Note: the PDK is modified. The flow below ran on IHP SG13G2 with a modified .lib file, in which the cells' delays, pin capacitances and power were randomly rescaled. The results are therefore not those of the original IHP SG13G2. The other PDK files (.lef, .gds, wire RC) are unchanged.

[src/rtl/synaptic_weight_accumulator_pkg.sv]
// Shared widths and state encoding for the synaptic weight accumulator.
package synaptic_weight_accumulator_pkg;

   localparam int SWA_INTEGER_WIDTH   = 16;
   localparam int SWA_DATA_WIDTH_FRAC = 32;
   localparam int SWA_DATA_WIDTH      = SWA_INTEGER_WIDTH + SWA_DATA_WIDTH_FRAC;
   localparam int SWA_AXON_ID_WIDTH   = 10;
   localparam int SWA_NEURON_ID_WIDTH = 10;

   typedef enum logic [1:0] {
      ST_IDLE  = 2'd0,
      ST_ACCUM = 2'd1,
      ST_DRAIN = 2'd2,
      ST_DONE  = 2'd3
   } swa_state_e;

endpackage

[src/rtl/saturating_adder.sv]
// Signed adder that clamps to the representable range instead of wrapping.
module saturating_adder #(
   parameter int DATA_WIDTH = 48
) (
   input  logic signed [DATA_WIDTH-1:0] a,
   input  logic signed [DATA_WIDTH-1:0] b,
   output logic signed [DATA_WIDTH-1:0] sum
);

   localparam logic signed [DATA_WIDTH-1:0] SAT_MAX = {1'b0, {(DATA_WIDTH-1){1'b1}}};
   localparam logic signed [DATA_WIDTH-1:0] SAT_MIN = {1'b1, {(DATA_WIDTH-1){1'b0}}};

   logic signed [DATA_WIDTH-1:0] raw;
   logic                         pos_ovf;
   logic                         neg_ovf;

   assign raw = a + b;

   // Overflow only possible when both operands share a sign the result lacks
   always_comb begin
      pos_ovf = ~a[DATA_WIDTH-1] & ~b[DATA_WIDTH-1] &  raw[DATA_WIDTH-1];
      neg_ovf =  a[DATA_WIDTH-1] &  b[DATA_WIDTH-1] & ~raw[DATA_WIDTH-1];
      if (pos_ovf)
         sum = SAT_MAX;
      else if (neg_ovf)
         sum = SAT_MIN;
      else
         sum = raw;
   end

endmodule

[src/rtl/synaptic_weight_accumulator.sv]
// Accumulates presynaptic weights for one neuron into separate excitatory
// and inhibitory-magnitude sums, reading one weight per accepted spike.
//
//  state    | meaning
//  ---------+------------------------------------------------------------
//  ST_IDLE  | waiting for Start; sums hold their last final values
//  ST_ACCUM | accepting spikes, one weight read per accepted spike
//  ST_DRAIN | last read data in flight, folded into sums at end of cycle
//  ST_DONE  | sums final, Done pulsed for this single cycle
module synaptic_weight_accumulator
   import synaptic_weight_accumulator_pkg::*;
#(
   parameter int INTEGER_WIDTH   = SWA_INTEGER_WIDTH,
   parameter int DATA_WIDTH_FRAC = SWA_DATA_WIDTH_FRAC,
   parameter int DATA_WIDTH      = INTEGER_WIDTH + DATA_WIDTH_FRAC,
   parameter int AXON_ID_WIDTH   = SWA_AXON_ID_WIDTH,
   parameter int NEURON_ID_WIDTH = SWA_NEURON_ID_WIDTH
) (
   input  logic                                     Clock,
   input  logic                                     Reset,
   input  logic                                     Start,
   input  logic [NEURON_ID_WIDTH-1:0]               NeuronID,
   input  logic [AXON_ID_WIDTH:0]                   SpikeCount,
   input  logic                                     SpikeValid,
   input  logic [AXON_ID_WIDTH-1:0]                 SpikeAxonID,
   output logic                                     SpikeReady,
   output logic                                     WeightRdEn,
   output logic [AXON_ID_WIDTH+NEURON_ID_WIDTH-1:0] WeightAddr,
   input  logic signed [DATA_WIDTH-1:0]             WeightData,
   output logic signed [DATA_WIDTH-1:0]             ExWeightSum,
   output logic signed [DATA_WIDTH-1:0]             InWeightSum,
   output logic                                     Busy,
   output logic                                     Done
);

   localparam int CNT_W = AXON_ID_WIDTH + 1;
   localparam logic signed [DATA_WIDTH-1:0] SUM_MAX = {1'b0, {(DATA_WIDTH-1){1'b1}}};
   localparam logic signed [DATA_WIDTH-1:0] SUM_MIN = {1'b1, {(DATA_WIDTH-1){1'b0}}};

   swa_state_e                   state;
   logic [CNT_W-1:0]             spike_cnt;
   logic [NEURON_ID_WIDTH-1:0]   nid_q;
   logic                         rd_pending;
   logic                         done_q;
   logic                         busy_q;
   logic                         accept;
   logic                         start_ok;
   logic signed [DATA_WIDTH-1:0] ex_sum;
   logic signed [DATA_WIDTH-1:0] in_sum;
   logic signed [DATA_WIDTH-1:0] ex_add;
   logic signed [DATA_WIDTH-1:0] in_add;
   logic signed [DATA_WIDTH-1:0] ex_next;
   logic signed [DATA_WIDTH-1:0] in_next;

   assign SpikeReady  = (state == ST_ACCUM) && (spike_cnt != '0);
   assign accept      = SpikeValid & SpikeReady;
   assign start_ok    = Start && (state == ST_IDLE);
   assign WeightRdEn  = accept;
   assign WeightAddr  = accept ? {SpikeAxonID, nid_q} : '0;
   assign ExWeightSum = ex_sum;
   assign InWeightSum = in_sum;
   assign Busy        = busy_q;
   assign Done        = done_q;

   // Route each returned weight to one sum; the most-negative weight has no
   // positive twin, so its magnitude is pinned to the largest sum value
   always_comb begin
      ex_add = '0;
      in_add = '0;
      if (!WeightData[DATA_WIDTH-1])
         ex_add = WeightData;
      else if (WeightData == SUM_MIN)
         in_add = SUM_MAX;
      else
         in_add = -WeightData;
   end

   saturating_adder #(.DATA_WIDTH(DATA_WIDTH)) u_ex_add (
      .a   (ex_sum),
      .b   (ex_add),
      .sum (ex_next)
   );

   saturating_adder #(.DATA_WIDTH(DATA_WIDTH)) u_in_add (
      .a   (in_sum),
      .b   (in_add),
      .sum (in_next)
   );

   // Read data arrives the cycle after the strobe; remember that a read was issued
   always_ff @(posedge Clock or negedge Reset) begin
      if (!Reset)
         rd_pending <= 1'b0;
      else
         rd_pending <= accept;
   end

   // Sum registers: cleared on an honoured Start, updated only by valid read data
   always_ff @(posedge Clock or negedge Reset) begin
      if (!Reset) begin
         ex_sum <= '0;
         in_sum <= '0;
      end else if (start_ok) begin
         ex_sum <= '0;
         in_sum <= '0;
      end else if (rd_pending) begin
         ex_sum <= ex_next;
         in_sum <= in_next;
      end
   end

   // Sequencing FSM with registered Busy/Done
   always_ff @(posedge Clock or negedge Reset) begin
      if (!Reset) begin
         state     <= ST_IDLE;
         spike_cnt <= '0;
         nid_q     <= '0;
         done_q    <= 1'b0;
         busy_q    <= 1'b0;
      end else begin
         case (state)
            ST_IDLE: begin
               done_q <= 1'b0;
               if (Start) begin
                  nid_q     <= NeuronID;
                  spike_cnt <= SpikeCount;
                  busy_q    <= 1'b1;
                  if (SpikeCount != '0) begin
                     state <= ST_ACCUM;
                  end else begin
                     state  <= ST_DONE;
                     done_q <= 1'b1;
                  end
               end
            end
            ST_ACCUM: begin
               if (accept) begin
                  spike_cnt <= spike_cnt - 1'b1;
                  if (spike_cnt == CNT_W'(1))
                     state <= ST_DRAIN;
               end
            end
            ST_DRAIN: begin
               state  <= ST_DONE;
               done_q <= 1'b1;
            end
            ST_DONE: begin
               state  <= ST_IDLE;
               done_q <= 1'b0;
               busy_q <= 1'b0;
            end
            default: begin
               state  <= ST_IDLE;
               done_q <= 1'b0;
               busy_q <= 1'b0;
            end
         endcase
      end
   end

endmodule

[config.mk]
export PLATFORM = ihp-sg13g2
export DESIGN_NAME = synaptic_weight_accumulator
export DESIGN_NICKNAME = d
export VERILOG_FILES = /design/src/rtl/synaptic_weight_accumulator_pkg.sv /design/src/rtl/saturating_adder.sv /design/src/rtl/synaptic_weight_accumulator.sv
export SDC_FILE = /design/constraint.sdc
export NUM_CORES = 1
export LEC_CHECK = 0
export BUFFER_PORTS_ARGS = -buffer_cell sg13g2_buf_2
export CAP_MARGIN = 20
export CORE_AREA = 18 18 306 309
export CTS_CLUSTER_SIZE = 8
export DETAILED_ROUTE_END_ITERATION = 8
export DIE_AREA = 0 0 324 327
export LIB_FILES = /design/modified/sg13g2_stdcell_typ_1p20V_25C.lib
export PLACE_DENSITY = 0.53
export SLEW_MARGIN = 20
export SYNTH_ARGS = -nofsm -noshare
export SYNTH_HDL_FRONTEND = slang
export SYNTH_HIERARCHICAL = 1
export SYNTH_SLANG_ARGS = --single-unit
[constraint.sdc]
create_clock -name Clock -period 4.9 [get_ports Clock]
set_clock_uncertainty 0.15 [all_clocks]
set_input_delay 0.245 -clock Clock [delete_from_list [all_inputs] [get_ports Clock]]
set_output_delay 0.245 -clock Clock [all_outputs]
set_load 0.01 [all_outputs]
[ihp-sg13g2_excerpts/config.mk]
# From ihp-sg13g2/config.mk (excerpt)
# A value set with ?= is a default, which the design's own settings replace.
export DONT_USE_CELLS += \
sg13g2_lgcp_1 \
sg13g2_sighold \
sg13g2_slgcp_1 \
sg13g2_dfrbp_2
export CORE_MARGIN ?= 17.5
export PLACE_DENSITY ?= 0.65
export MIN_ROUTING_LAYER    ?= Metal2
export MAX_ROUTING_LAYER    ?= Metal5
[ihp-sg13g2_excerpts/tech.lef]
# From ihp-sg13g2/lef/sg13g2_tech.lef (excerpt)
LAYER Metal2
  TYPE ROUTING ;
  DIRECTION VERTICAL ;
  PITCH 0.48 ;
  WIDTH 0.20 ;
END Metal2
LAYER Metal3
  TYPE ROUTING ;
  DIRECTION HORIZONTAL ;
  PITCH 0.42 ;
  WIDTH 0.20 ;
END Metal3
LAYER Metal4
  TYPE ROUTING ;
  DIRECTION VERTICAL ;
  PITCH 0.48 ;
  WIDTH 0.20 ;
END Metal4
LAYER Metal5
  TYPE ROUTING ;
  DIRECTION HORIZONTAL ;
  PITCH 0.42 ;
  WIDTH 0.20 ;
END Metal5
# From ihp-sg13g2/lef/sg13g2_stdcell.lef (excerpt)
SITE CoreSite
  CLASS CORE ;
  SIZE 0.48 BY 3.78 ;
END CoreSite
[ihp-sg13g2_excerpts/setRC.tcl]
# From ihp-sg13g2/setRC.tcl (excerpt)
# Resistance in kohm and capacitance in pF, per um of wire. Final timing uses extracted values instead.
set_layer_rc -layer Metal2 -resistance 2.53519E-03 -capacitance 1.69121E-04
set_layer_rc -layer Metal3 -resistance 1.54329E-03 -capacitance 1.82832E-04
set_layer_rc -layer Metal4 -resistance 6.31424E-04 -capacitance 1.66454E-04
set_layer_rc -layer Metal5 -resistance 6.84051E-04 -capacitance 8.57431E-05
set_wire_rc -signal -resistance 2.07259E-03 -capacitance 1.73072E-04
set_wire_rc -clock -resistance 2.48603E-03 -capacitance 1.44812E-04
[ihp-sg13g2_excerpts/modified/cells.lib]
/* modified .lib (not the original values) */
/* Excerpt of the modified library that the flow read. It holds, for a selection of cell families,
   the type with the most instances after synthesis. It also covers part of the worst setup path
   after synthesis. Some of that path's arcs have their delay table, with only the index points near
   the path's slews and loads. Further tables are examples, with their first few index points only.
   Other cells, attributes and tables are omitted. */
/* /design/modified/sg13g2_stdcell_typ_1p20V_25C.lib (modified) */
library (sg13g2_stdcell_typ_1p20V_25C) {
  delay_model : table_lookup;
  capacitive_load_unit (1,pf);
  leakage_power_unit : "1pW";
  time_unit : "1ns";
  voltage_unit : "1V";
  input_threshold_pct_fall : 50;
  input_threshold_pct_rise : 50;
  nom_voltage : 1.2;
  output_threshold_pct_fall : 50;
  output_threshold_pct_rise : 50;
  slew_lower_threshold_pct_fall : 20;
  slew_lower_threshold_pct_rise : 20;
  slew_upper_threshold_pct_fall : 80;
  slew_upper_threshold_pct_rise : 80;
  power_lut_template (POWER_7x7ds1) {
    variable_1 : input_transition_time;
    variable_2 : total_output_net_capacitance;
  }
  lu_table_template (TIMING_DELAY_7x7ds1) {
    variable_1 : input_net_transition;
    variable_2 : total_output_net_capacitance;
  }
  power_lut_template (passive_POWER_7x1ds1) {
    variable_1 : input_transition_time;
  }
  cell (sg13g2_a21oi_1) {
    area : 9.072;
    cell_leakage_power : 169.426;
    pin (Y) {
      direction : "output";
      function : "!((A1*A2)+B1)";
      max_capacitance : 0.3;
      internal_power () {
        related_pin : "B1";
        rise_power (POWER_7x7ds1) {
          index_1 ("0.0186, 0.0966, 0.174");
          index_2 ("0.001, 0.0234");
          values ( \
            "0.00273393, 0.0032794", \
            "0.00266146, 0.00297601", \
            "0.0028492, 0.00288269" \
          );
        }
      }
    }
    pin (A1) {
      direction : "input";
      capacitance : 0.00232072;
    }
    pin (A2) {
      direction : "input";
      capacitance : 0.00234811;
    }
    pin (B1) {
      direction : "input";
      capacitance : 0.00221628;
    }
  }
  cell (sg13g2_a21oi_2) {
    area : 14.5152;
    pin (Y) {
      direction : "output";
      function : "!((A1*A2)+B1)";
      max_capacitance : 0.6;
      timing () {
        related_pin : "A2";
        timing_sense : negative_unate;
        timing_type : combinational;
        cell_rise (TIMING_DELAY_7x7ds1) {
          index_1 ("0.0966, 0.174");
          index_2 ("0.001, 0.0468");
          values ( \
            "0.0997567, 0.277947", \
            "0.12006, 0.313298" \
          );
        }
      }
    }
    pin (A1) {
      direction : "input";
      capacitance : 0.00447604;
    }
    pin (A2) {
      direction : "input";
      capacitance : 0.00468182;
    }
    pin (B1) {
      direction : "input";
      capacitance : 0.00434288;
    }
  }
  cell (sg13g2_and2_1) {
    area : 9.072;
    cell_leakage_power : 214.672;
    pin (X) {
      direction : "output";
      function : "(A*B)";
      max_capacitance : 0.3;
      timing () {
        related_pin : "A";
        timing_sense : positive_unate;
        timing_type : combinational;
        cell_rise (TIMING_DELAY_7x7ds1) {
          index_1 ("0.0186, 0.0966");
          index_2 ("0.001, 0.0234, 0.039");
          values ( \
            "0.0762421, 0.155344, 0.205603", \
            "0.11326, 0.193482, 0.243653" \
          );
        }
      }
    }
    pin (A) {
      direction : "input";
      capacitance : 0.00175437;
    }
    pin (B) {
      direction : "input";
      capacitance : 0.00174992;
    }
  }
  cell (sg13g2_buf_1) {
    area : 7.2576;
    cell_leakage_power : 238.285;
    pin (X) {
      direction : "output";
      function : "A";
      max_capacitance : 0.3;
    }
    pin (A) {
      direction : "input";
      capacitance : 0.00183335;
    }
  }
  cell (sg13g2_buf_4) {
    area : 14.5152;
    pin (X) {
      direction : "output";
      function : "A";
      max_capacitance : 1.2;
      timing () {
        related_pin : "A";
        timing_sense : positive_unate;
        timing_type : combinational;
        cell_fall (TIMING_DELAY_7x7ds1) {
          index_1 ("0.0186, 0.0966, 0.174");
          index_2 ("0.001, 0.0936, 0.156");
          values ( \
            "0.0586979, 0.119047, 0.152335", \
            "0.0938544, 0.155152, 0.188587", \
            "0.117053, 0.180312, 0.213717" \
          );
        }
      }
    }
    pin (A) {
      direction : "input";
      capacitance : 0.00299874;
    }
  }
  cell (sg13g2_dfrbpq_1) {
    area : 48.9888;
    cell_leakage_power : 627.935;
    pin (Q) {
      direction : "output";
      function : "IQ";
      max_capacitance : 0.3;
      timing () {
        related_pin : "CLK";
        timing_sense : non_unate;
        timing_type : rising_edge;
        cell_rise (TIMING_DELAY_7x7ds1) {
          index_1 ("0.0186, 0.0966, 0.174");
          index_2 ("0.001, 0.0234");
          values ( \
            "0.15006, 0.212694", \
            "0.186128, 0.249314", \
            "0.21077, 0.27384" \
          );
        }
      }
    }
    pin (CLK) {
      direction : "input";
      capacitance : 0.00274198;
      internal_power () {
        rise_power (passive_POWER_7x1ds1) {
          index_1 ("0.0186, 0.0966, 0.174");
          values ( \
            "0.0195528, 0.0188691, 0.0189158" \
          );
        }
      }
    }
    pin (D) {
      direction : "input";
      capacitance : 0.00140542;
    }
    pin (RESET_B) {
      direction : "input";
      capacitance : 0.00503579;
    }
    ff (IQ,IQN) {
      clear : "RESET_B'";
      clocked_on : "CLK";
      next_state : "D";
    }
  }
  cell (sg13g2_inv_1) {
    area : 5.4432;
    cell_leakage_power : 79.384;
    pin (Y) {
      direction : "output";
      function : "!(A)";
      max_capacitance : 0.3;
      timing () {
        related_pin : "A";
        timing_sense : negative_unate;
        timing_type : combinational;
        cell_rise (TIMING_DELAY_7x7ds1) {
          index_1 ("0.0186, 0.0966");
          index_2 ("0.001, 0.0234, 0.039");
          values ( \
            "0.0197421, 0.081501, 0.123012", \
            "0.0382401, 0.122284, 0.165448" \
          );
        }
      }
    }
    pin (A) {
      direction : "input";
      capacitance : 0.00194987;
    }
  }
  cell (sg13g2_mux2_1) {
    area : 18.144;
    cell_leakage_power : 273.436;
    pin (X) {
      direction : "output";
      function : "(!S*A0)+(S*A1)";
      max_capacitance : 0.3;
      timing () {
        related_pin : "A0";
        timing_sense : positive_unate;
        timing_type : combinational;
        cell_rise (TIMING_DELAY_7x7ds1) {
          index_1 ("0.0186, 0.0966, 0.174");
          index_2 ("0.001, 0.0234, 0.039");
          values ( \
            "0.0785401, 0.148746, 0.192875", \
            "0.113845, 0.184382, 0.228606", \
            "0.13787, 0.209294, 0.253661" \
          );
        }
      }
    }
    pin (A0) {
      direction : "input";
      capacitance : 0.00180736;
    }
    pin (A1) {
      direction : "input";
      capacitance : 0.001875;
    }
    pin (S) {
      direction : "input";
      capacitance : 0.0032827;
    }
  }
  cell (sg13g2_nand2_1) {
    area : 7.2576;
    cell_leakage_power : 114.556;
    pin (Y) {
      direction : "output";
      function : "!(A*B)";
      max_capacitance : 0.3;
    }
    pin (A) {
      direction : "input";
      capacitance : 0.00199129;
    }
    pin (B) {
      direction : "input";
      capacitance : 0.0020549;
    }
  }
  cell (sg13g2_nand3_1) {
    area : 9.072;
    pin (Y) {
      direction : "output";
      function : "!(A*B*C)";
      max_capacitance : 0.3;
      timing () {
        related_pin : "A";
        timing_sense : negative_unate;
        timing_type : combinational;
        cell_fall (TIMING_DELAY_7x7ds1) {
          index_1 ("0.174, 0.3294, 0.6408");
          index_2 ("0.001, 0.0234");
          values ( \
            "0.111323, 0.328028", \
            "0.14059, 0.404569", \
            "0.183102, 0.522196" \
          );
        }
      }
    }
    pin (A) {
      direction : "input";
      capacitance : 0.00198704;
    }
    pin (B) {
      direction : "input";
      capacitance : 0.00207655;
    }
    pin (C) {
      direction : "input";
      capacitance : 0.00205563;
    }
  }
  cell (sg13g2_nor2_1) {
    area : 7.2576;
    cell_leakage_power : 165.847;
    pin (Y) {
      direction : "output";
      function : "!(A+B)";
      max_capacitance : 0.3;
    }
    pin (A) {
      direction : "input";
      capacitance : 0.00261498;
    }
    pin (B) {
      direction : "input";
      capacitance : 0.00251039;
    }
  }
  cell (sg13g2_nor4_2) {
    area : 21.7728;
    pin (Y) {
      direction : "output";
      function : "!(A+B+C+D)";
      max_capacitance : 0.6;
      timing () {
        related_pin : "A";
        timing_sense : negative_unate;
        timing_type : combinational;
        cell_fall (TIMING_DELAY_7x7ds1) {
          index_1 ("0.0186, 0.0966, 0.174, 0.3294");
          index_2 ("0.001, 0.0468");
          values ( \
            "0.0331618, 0.101019", \
            "0.0736673, 0.158371", \
            "0.0984881, 0.203707", \
            "0.133175, 0.273226" \
          );
        }
      }
    }
    pin (A) {
      direction : "input";
      capacitance : 0.00495264;
    }
    pin (B) {
      direction : "input";
      capacitance : 0.00491676;
    }
    pin (C) {
      direction : "input";
      capacitance : 0.00487797;
    }
    pin (D) {
      direction : "input";
      capacitance : 0.00475921;
    }
  }
  cell (sg13g2_o21ai_1) {
    area : 9.072;
    cell_leakage_power : 184.894;
    pin (Y) {
      direction : "output";
      function : "!((A1+A2)*B1)";
      max_capacitance : 0.3;
      timing () {
        related_pin : "A1";
        timing_sense : negative_unate;
        timing_type : combinational;
        cell_rise (TIMING_DELAY_7x7ds1) {
          index_1 ("0.0186, 0.0966, 0.174");
          index_2 ("0.001, 0.0234");
          values ( \
            "0.0447838, 0.14983", \
            "0.0638834, 0.171541", \
            "0.0763023, 0.190123" \
          );
        }
      }
      internal_power () {
        related_pin : "B1";
        rise_power (POWER_7x7ds1) {
          index_1 ("0.0186, 0.0966, 0.174");
          index_2 ("0.001, 0.0234");
          values ( \
            "0.00220946, 0.00287948", \
            "0.00200937, 0.00257155", \
            "0.00220282, 0.00238282" \
          );
        }
      }
    }
    pin (A1) {
      direction : "input";
      capacitance : 0.00256238;
    }
    pin (A2) {
      direction : "input";
      capacitance : 0.00253886;
    }
    pin (B1) {
      direction : "input";
      capacitance : 0.00243932;
    }
  }
  cell (sg13g2_or2_1) {
    area : 9.072;
    cell_leakage_power : 134.427;
    pin (X) {
      direction : "output";
      function : "(A+B)";
      max_capacitance : 0.3;
    }
    pin (A) {
      direction : "input";
      capacitance : 0.00227125;
    }
    pin (B) {
      direction : "input";
      capacitance : 0.00211335;
    }
  }
  cell (sg13g2_or4_1) {
    area : 14.5152;
    pin (X) {
      direction : "output";
      function : "(A+B+C+D)";
      max_capacitance : 0.3;
      timing () {
        related_pin : "C";
        timing_sense : positive_unate;
        timing_type : combinational;
        cell_fall (TIMING_DELAY_7x7ds1) {
          index_1 ("0.0186, 0.0966, 0.174");
          index_2 ("0.001, 0.0234");
          values ( \
            "0.162913, 0.247819", \
            "0.188028, 0.27356", \
            "0.208966, 0.295336" \
          );
        }
      }
    }
    pin (A) {
      direction : "input";
      capacitance : 0.00238082;
    }
    pin (B) {
      direction : "input";
      capacitance : 0.00229738;
    }
    pin (C) {
      direction : "input";
      capacitance : 0.00226724;
    }
    pin (D) {
      direction : "input";
      capacitance : 0.00219171;
    }
  }
  cell (sg13g2_tielo) {
    area : 7.2576;
    cell_leakage_power : 78.6733;
    pin (L_LO) {
      direction : "output";
      function : "0";
    }
  }
  cell (sg13g2_xnor2_1) {
    area : 14.5152;
    cell_leakage_power : 375.9;
    pin (Y) {
      direction : "output";
      function : "!(A^B)";
      max_capacitance : 0.3;
      timing () {
        related_pin : "B";
        timing_sense : non_unate;
        timing_type : combinational;
        cell_rise (TIMING_DELAY_7x7ds1) {
          index_1 ("0.0186, 0.0966, 0.174, 0.3294");
          index_2 ("0.001, 0.0234");
          values ( \
            "0.0362978, 0.138762", \
            "0.0580881, 0.166492", \
            "0.0717541, 0.192883", \
            "0.0902502, 0.239083" \
          );
        }
      }
    }
    pin (A) {
      direction : "input";
      capacitance : 0.00432878;
    }
    pin (B) {
      direction : "input";
      capacitance : 0.003918;
    }
  }
}
(results with the modified .lib)
; ---- Yosys cells after proc, flatten, opt, wreduce, memory -nomap -nowiden
; Index checks and enable logic that the tools add are counted.
[op_classes]
addsub = 4
eq_ne = 8
reduce_logical = 13
n_bitwise = 15
n_mux = 25
[ops]
columns = op, n
row1 = 2-to-1 mux 48 bit, 10
row2 = adder 48 bit, 2
row3 = "equality test 48 bit, second input constant", 1
row4 = negator 48 bit, 1
row5 = 2-to-1 mux 47 bit, 1
row6 = 2-to-1 mux 11 bit, 2
row7 = case mux 11 bit (2 select lines), 1
row8 = nonzero test 11 bit, 2
row9 = 2-to-1 mux 20 bit, 1
row10 = "equality test 11 x 1 -> 1 bit, second input constant", 1
row11 = "subtractor 11 x 1 -> 11 bit, second input constant", 1
row12 = AND 1 bit, 8
row13 = 2-to-1 mux 2 bit, 4
row14 = case mux 2 bit (4 select lines), 1
row15 = AND reduction 3 bit, 2
row16 = nonzero test 2 bit, 3
row17 = inverter 1 bit, 5
row18 = "equality test 2 bit, second input constant", 2
row19 = "!= test 2 bit, second input constant", 2
row20 = AND reduction 2 bit, 2
row21 = 2-to-1 mux 1 bit, 3
row22 = case mux 1 bit (3 select lines), 1
row23 = nonzero test 3 bit, 1
row24 = "equality test 2 x 1 -> 1 bit, second input constant", 1
row25 = 6 further kinds, 7
[word_totals]
register_bits = 122
word_cells = 73
out_inout_bits = 120
input_bits = 83

; ---- Longest topological paths before layout
[depth]
ltp_word = 10
depth_mapped = 28
depth_no_buf = 21

; ---- Hierarchy
; Netlist, hierarchy kept.
[modules_own_cells]
columns = module, area_each_um2, cells_each, seq_area_each_um2, instances
row1 = synaptic_weight_accumulator, 12726.1, 841, 5976.6, 1
row2 = saturating_adder, 5941.7, 597, 0.0, 2

; ---- Worst setup path before layout
; OpenSTA, ideal clock, no wires.
[synth_timing]
kind = in2reg
start = in WeightData[0]
end = reg in_sum[41] (netlist: InWeightSum[41])
setup_ns = 0.120
required_time_ns = 4.630
slack_ns = 1.336
n_path_buf = 4
t_arrival_ns = 3.295
stages = 25
cell_sequence = buf_8 or4_1 buf_4 nor3_2 nand3_1 buf_4 nor2_2 nand2_2 buf_8 a21oi_2 xnor2_1 nor4_2 a221oi_1 a21oi_1 or2_1 a22oi_1 nand2_2 a21oi_2 a21o_1 nand4_1 nand3_1 a221oi_1 or4_1 a21oi_1 nor2_1
[synth_via]
elab_chain_cells = 10
elab_cells_between_ends = 15
cone_classes = add/sub (2) / eq/ne (1) / mux (6) / bitwise (6)
[synth_rtl]
columns = element, line_no
row1 = from (decl), synaptic_weight_accumulator.sv:29  ; input logic signed [DATA_WIDTH-1:0] WeightData,
row2 = negator 48 bit or equality test 48 bit (tied branches), "synaptic_weight_accumulator.sv:75, synaptic_weight_accumulator.sv:72"
row3 = 2-to-1 mux 48 bit *, synaptic_weight_accumulator.sv:72  ; else if (WeightData == SUM_MIN)
row4 = 2-to-1 mux 48 bit *, synaptic_weight_accumulator.sv:70  ; if (!WeightData[DATA_WIDTH-1])
row5 = via in_add[9], synaptic_weight_accumulator.sv:51  ; logic signed [DATA_WIDTH-1:0] in_add;
row6 = adder 48 bit *, saturating_adder.sv:17  ; assign raw = a + b;
row7 = inverter 1 bit, saturating_adder.sv:22  ; neg_ovf = a[DATA_WIDTH-1] & b[DATA_WIDTH-1] & ~raw[DATA_WIDTH-1];
row8 = AND 1 bit, saturating_adder.sv:22
row9 = 2-to-1 mux 48 bit, saturating_adder.sv:25  ; else if (neg_ovf)
row10 = 2-to-1 mux 48 bit *, saturating_adder.sv:23  ; if (pos_ovf)
row11 = via in_next[41], synaptic_weight_accumulator.sv:53  ; logic signed [DATA_WIDTH-1:0] in_next;
row12 = 2-to-1 mux 48 bit *, synaptic_weight_accumulator.sv:106  ; end else if (rd_pending) begin
row13 = 2-to-1 mux 48 bit *, synaptic_weight_accumulator.sv:103  ; end else if (start_ok) begin
row14 = to (signal assigned), synaptic_weight_accumulator.sv:108  ; in_sum <= in_next;
row15 = to (decl), synaptic_weight_accumulator.sv:49  ; logic signed [DATA_WIDTH-1:0] in_sum;
; The timed path passes the listed nets; every way through them passes the cells marked *. The select of a mux whose other input is x is not followed.
; A chain may end at the register's enable or synchronous reset.

; ---- Worst setup path in the final report
[layout_timing]
start = in WeightData[17]
end = reg in_sum[41] (netlist: InWeightSum[41])
[layout_via]
elab_chain_cells = 10
elab_cells_between_ends = 15
cone_classes = add/sub (2) / eq/ne (1) / mux (6) / bitwise (6)
[layout_rtl]
columns = element, line_no
row1 = equality test 48 bit *, synaptic_weight_accumulator.sv:72
row2 = 2-to-1 mux 48 bit *, synaptic_weight_accumulator.sv:72
row3 = 2-to-1 mux 48 bit *, synaptic_weight_accumulator.sv:70
row4 = via in_add[9], synaptic_weight_accumulator.sv:51
row5 = adder 48 bit *, saturating_adder.sv:17
row6 = inverter 1 bit, saturating_adder.sv:22
row7 = AND 1 bit, saturating_adder.sv:22
row8 = 2-to-1 mux 48 bit, saturating_adder.sv:25
row9 = 2-to-1 mux 48 bit *, saturating_adder.sv:23
row10 = via in_next[41], synaptic_weight_accumulator.sv:53
row11 = 2-to-1 mux 48 bit *, synaptic_weight_accumulator.sv:106
row12 = 2-to-1 mux 48 bit *, synaptic_weight_accumulator.sv:103
; Marks and branches as above.

; ---- Use of the excerpt's cells after synthesis
[synth_cell_usage]
columns = lib_cell, n, area_um2
row1 = o21ai_1, 267, 2422.2
row2 = a21oi_1, 209, 1896.0
row3 = nor2_1, 204, 1480.6
row4 = buf_1, 140, 1016.1
row5 = dfrbpq_1, 122, 5976.6
row6 = xnor2_1, 113, 1640.2
row7 = inv_1, 91, 495.3
row8 = nand2_1, 88, 638.7
row9 = and2_1, 71, 644.1
row10 = nand3_1, 64, 580.6
row11 = or2_1, 48, 435.5
row12 = a21oi_2, 32, 464.5
row13 = mux2_1, 13, 235.9
row14 = buf_4, 12, 174.2
row15 = or4_1, 12, 174.2
row16 = nor4_2, 2, 43.5
row17 = tielo, 1, 7.3
row18 = other types (21), 546, 6284.0
row19 = total, 2035, 24609.5

; ---- Slew, load and delay along the worst setup path after synthesis
; OpenSTA, ideal clock, no wires.
[synth_path_start]
kind = in2reg
input_arrival_ns = 0.2450
[synth_path_arcs]
columns = lib_cell, arc, edges, input_slew_ns, fanout, load_pF, cell_delay_ns, out_arrival_ns
row1 = buf_8, A to X, fall to fall, 0.0000, 6, 0.0156, 0.0557, 0.3007
row2 = or4_1, B to X, fall to fall, 0.0196, 1, 0.0029, 0.1852, 0.4859
row3 = buf_4, A to X, fall to fall, 0.0408, 5, 0.0162, 0.0786, 0.5645
row4 = nor3_2, B to Y, fall to rise, 0.0265, 9, 0.0199, 0.1824, 0.7470
row5 = nand3_1, A to Y, rise to fall, 0.1943, 1, 0.0029, 0.1338, 0.8807
row6 = buf_4, A to X, fall to fall, 0.1018, 8, 0.0262, 0.1122, 0.9929
row7 = nor2_2, A to Y, fall to rise, 0.0350, 6, 0.0152, 0.1051, 1.0980
row8 = nand2_2, A to Y, rise to fall, 0.1184, 4, 0.0228, 0.1467, 1.2447
row9 = buf_8, A to X, fall to fall, 0.1201, 10, 0.0452, 0.1163, 1.3610
row10 = a21oi_2, A1 to Y, fall to rise, 0.0335, 5, 0.0128, 0.1053, 1.4663
row11 = xnor2_1, B to Y, rise to rise, 0.1197, 4, 0.0141, 0.1278, 1.5941
row12 = nor4_2, A to Y, rise to fall, 0.1192, 1, 0.0023, 0.0834, 1.6776
row13 = a221oi_1, A2 to Y, fall to rise, 0.0520, 2, 0.0049, 0.2113, 1.8889
row14 = a21oi_1, A2 to Y, rise to fall, 0.1659, 1, 0.0021, 0.1206, 2.0094
row15 = or2_1, B to X, fall to fall, 0.0643, 2, 0.0062, 0.1174, 2.1269
row16 = a22oi_1, B2 to Y, fall to rise, 0.0371, 2, 0.0065, 0.1122, 2.2391
row17 = nand2_2, B to Y, rise to fall, 0.1226, 4, 0.0130, 0.1210, 2.3602
row18 = a21oi_2, A2 to Y, fall to rise, 0.1006, 4, 0.0112, 0.1406, 2.5008
row19 = a21o_1, A2 to X, rise to rise, 0.1003, 1, 0.0022, 0.1559, 2.6567
row20 = nand4_1, D to Y, rise to fall, 0.0337, 2, 0.0037, 0.1424, 2.7991
row21 = nand3_1, B to Y, fall to rise, 0.1077, 3, 0.0095, 0.1176, 2.9167
row22 = a221oi_1, C1 to Y, rise to fall, 0.0917, 1, 0.0022, 0.0668, 2.9834
row23 = or4_1, C to X, fall to fall, 0.0777, 1, 0.0023, 0.1871, 3.1705
row24 = a21oi_1, A1 to Y, fall to rise, 0.0393, 1, 0.0026, 0.0802, 3.2507
row25 = nor2_1, B to Y, rise to fall, 0.0676, 1, 0.0014, 0.0438, 3.2945
[synth_path_end]
t_arrival_ns = 3.2945
required_time_ns = 4.6302
slack_ns = 1.3357

(results with the modified .lib)
==> impl_results.md <==
* Slack of the worst reg-to-reg path at about 1.8 ns
* Average via count per standard cell at ~6.4
* Max-slew violation total from the final report at 0
* Clk Latency, worst-skew pair at 0.26 ns
* Proportion of netlist area held by the largest area contributor at 0.243
* WL/cell at between 20 and 30 um
* Reg-to-reg critical path startpoint: ExWeightSum[30]
* Number of filler cells placed in the layout at 5,566
* Resized Gates After CTS at 0
* DRT antenna net count at 0
* Library cells used by synthesis at 38
* CTS Buf Count at 49
* Initial antenna violation count at 0
* Crit. End Element: flip-flop
* Cell with the most instances after synthesis: o21ai_1
* Part of the cycle the worst path needs at 0.911
* Post-synth top area cell: dfrbpq_1
* Post-layout minimum cycle time at 4.46 ns
* Total global routing track utilization at 0.0775
* Clk buf depth at 3
* Relative max-transition margin at 0.583
* Maximum fanout count along the critical path at 8
* Die Area at 106,000 um^2
* Number of max-fanout violations in the final report at 1
* Number of DRC markers in iteration 0 at 880
* H-Tree Level Count at 5
* Cell depth of the worst min-delay path at 3
* Clock Sinks at 122
* Startpoint Class: input port
* Layout Utilization at 0.343
* Post-route cell area at 28,300 um^2
* CP max stage delay at between 0.2 and 0.3 ns
* Clock transition at the registers of the reported paths at 0.02 ns
* DRT Pass-1 Iters at 5
* Run status: finished, violations left
* Final setup violation count at 0
* Setup repair after global routing missed its margin: false
* Area of the core at 82,600 um^2
* Worst flop-to-flop path endpoint: ExWeightSum[12]
* Area of placed instances at 25,800 um^2
* Critical path's most frequent cell: buf_1
* Type of the worst setup path: in -> reg
* Min Hold Slack at 0.0607 ns
* Leak at 4960 nW
* Average footprint of a synthesized cell at roughly 12 um^2
* Max-Cap Viols at 0
* Port Buf Inserts at a little over 200
* # IOs at 203
* Arr. time, crit path at 4.46 ns
* Transition time of the tightest slew-check pin at 1.05 ns
* Flip-flop and latch count after synthesis at between 100 and 150
* Count of vias placed by the detailed router at 14,500
* Fin Setup TNS at 0 ns
* Drt total wl at 63.3 mm
* Final hold viol count at 0
* Site Rows at 76
* Power per standard cell area at between 300 and 400 nW/um^2
* Grt ovf at 0
* Fraction of final layout cells with drive strength greater than 1 at 0.145
* First-pass GRT wire length at 97.6 mm
* Syn Std Cell Area at roughly 25,000 um^2
* Floorplan die height at 327 um
* Fmax at 0.224 GHz
* Failing checks: fanout limit
* Maximum number of pins on one net before global-route repair at 46
* Category of cells accounting for the largest share of critical-path delay: simple AND/OR/NAND/NOR gates
* Buffering stage count on the worst path with inverters included at 4
* Total DRC errors in the routed layout at 0
* Startpoint of the lowest-slack hold path: SpikeCount[8]
* Synth Instances at 2,035
* Sequential-to-total area share from yosys stat at 0.243
* Hold Crit Class: in -> reg
* Post-CTS repair timing setup buffer count at 0
* Number of well-tap cells placed at 0
* Worst min-delay path endpoint: spike_cnt[8]
* Logic depth of the worst register-to-register path at 16
* CTS tree: built
* Ranking of synthesized cells by area: dfrbpq_1, o21ai_1, a21oi_1
* Horiz. Die Dim at 324 um
* Clock Root Buffer: buf_16
* Ant. Diodes at 0
* Estimated wirelength of the detail-placed design at roughly 53 mm
* Layout-stage area growth over the synthesis result at 15.2%
* Final GP Congestion at 0.496
* Total of warnings raised by yosys at 5
* Post-synth top cells: o21ai_1, a21oi_1, nor2_1
* Critical-path top delay cell: nand3_1
* Worst endpoint required time at 4.90 ns
* Post-synth top flop: dfrbpq_1
* Largest vdd supply drop at between 3 and 4 mV
* Starting utilization of the core area at 0.298
* Pwr Total at 0.00926 W
* Via count of the first global-routing pass at around 14,000
* Number of nets in the layout at 2,339
[cell usage in the layout (no fill, tap or decap), types with 16 or more instances in the layout]
master    count
buf_1       124
inv_1        91
or2_1        48
and2_1       71
xnor2_1     113
nor3_1       56
a221oi_1     36
nor4_1       17
a21oi_2      32
o21ai_1     267
xor2_1       89
a22oi_1      28
nor2_1      204
dfrbpq_1    122
nor2b_1     156
and3_1       16
nand2_1      88
buf_16       49
a21oi_1     209
nand3_1      64
a21o_1       50
buf_2       206
nand2b_1     23
[worst max-delay path by stage]
stage	from	end	slack [ns]	cells past startpoint
final	WeightData[17]	InWeightSum[41]	0.44	25
after global routing	WeightData[17]	InWeightSum[41]	0.03	25
after CTS	WeightData[17]	InWeightSum[41]	0.50	25
after detailed placement	WeightData[17]	InWeightSum[41]	0.20	25
after global placement	WeightData[17]	InWeightSum[41]	0.23	25
after floorplan	WeightData[0]	InWeightSum[41]	1.34	25
[metrics by stage]
stage | setup slack (ns) | std cells
final | 0.436 | 2260
after global routing | 0.0293 | 2260
after CTS | 0.504 | 2258
after detailed placement | 0.198 | 2192
after global placement | 0.232 | 2192
after floorplan | 1.34 | 2036
[logic make-up after synthesis]
family	share of synthesized area
and+or+nand+nor	0.290
AOI/OAI and AO/OA	0.254
buffers and inverters	0.0843
xor gates and xnor gates	0.119
DFF	0.243
muxes	0.00958
other	0.000295
[layer usage]
| layer | routed length [um] | up-vias | GRT usage |
|---|---|---|---|
| Metal3 | 28000 | 372 | 0.124 |
| Metal1 | - | 7427 | - |
| Metal5 | 17 | - | 0 |
| Metal2 | 33100 | 6662 | 0.191 |
| Metal4 | 2160 | 4 | 0.00230 |
[state kept, by name (all words and copies together) (netlist names)]
register,flops
ExWeightSum,48
Busy,1
InWeightSum,48
nid_q,10
Done,1
spike_cnt,11
rd_pending,1
state,2
[final cells by class]
class	count	area [um^2]	share of cell area
tie cells	2	14.5	0.000512
clock buffers	55	2310	0.0815
multi-input cells	1645	16600	0.584
inverters	93	510	0.0180
repair buffers	343	2980	0.105
flip-flops and latches	122	5980	0.211
[worst reg2reg max path: stages, from the launching register on]
cell,delay (ns)
dfrbpq_1,0.19
xnor2_1,0.12
nor3_1,0.21
nand4_1,0.40
nor3_1,0.22
and2_1,0.14
o21ai_1,0.07
nand3_1,0.12
a21oi_1,0.23
o21ai_1,0.12
nand2_1,0.22
or2_1,0.23
buf_1,0.17
buf_1,0.15
o21ai_1,0.06
a21oi_1,0.10
nor2_1,0.07
[where the power goes]
part | internal, W | switching (W)
registers | 0.00360 | 0.000419
logic | 0.00166 | 0.00144
clock network | 0.00170 | 0.000438
total | 0.00696 | 0.00230
[repair_timing]
item | CTS | global route
endpoints found under the hold margin | 11 | 2
hold buffers | 11 | 2
setup endpoints to repair | 0 | 0
(Power assumes the default switching activity.)
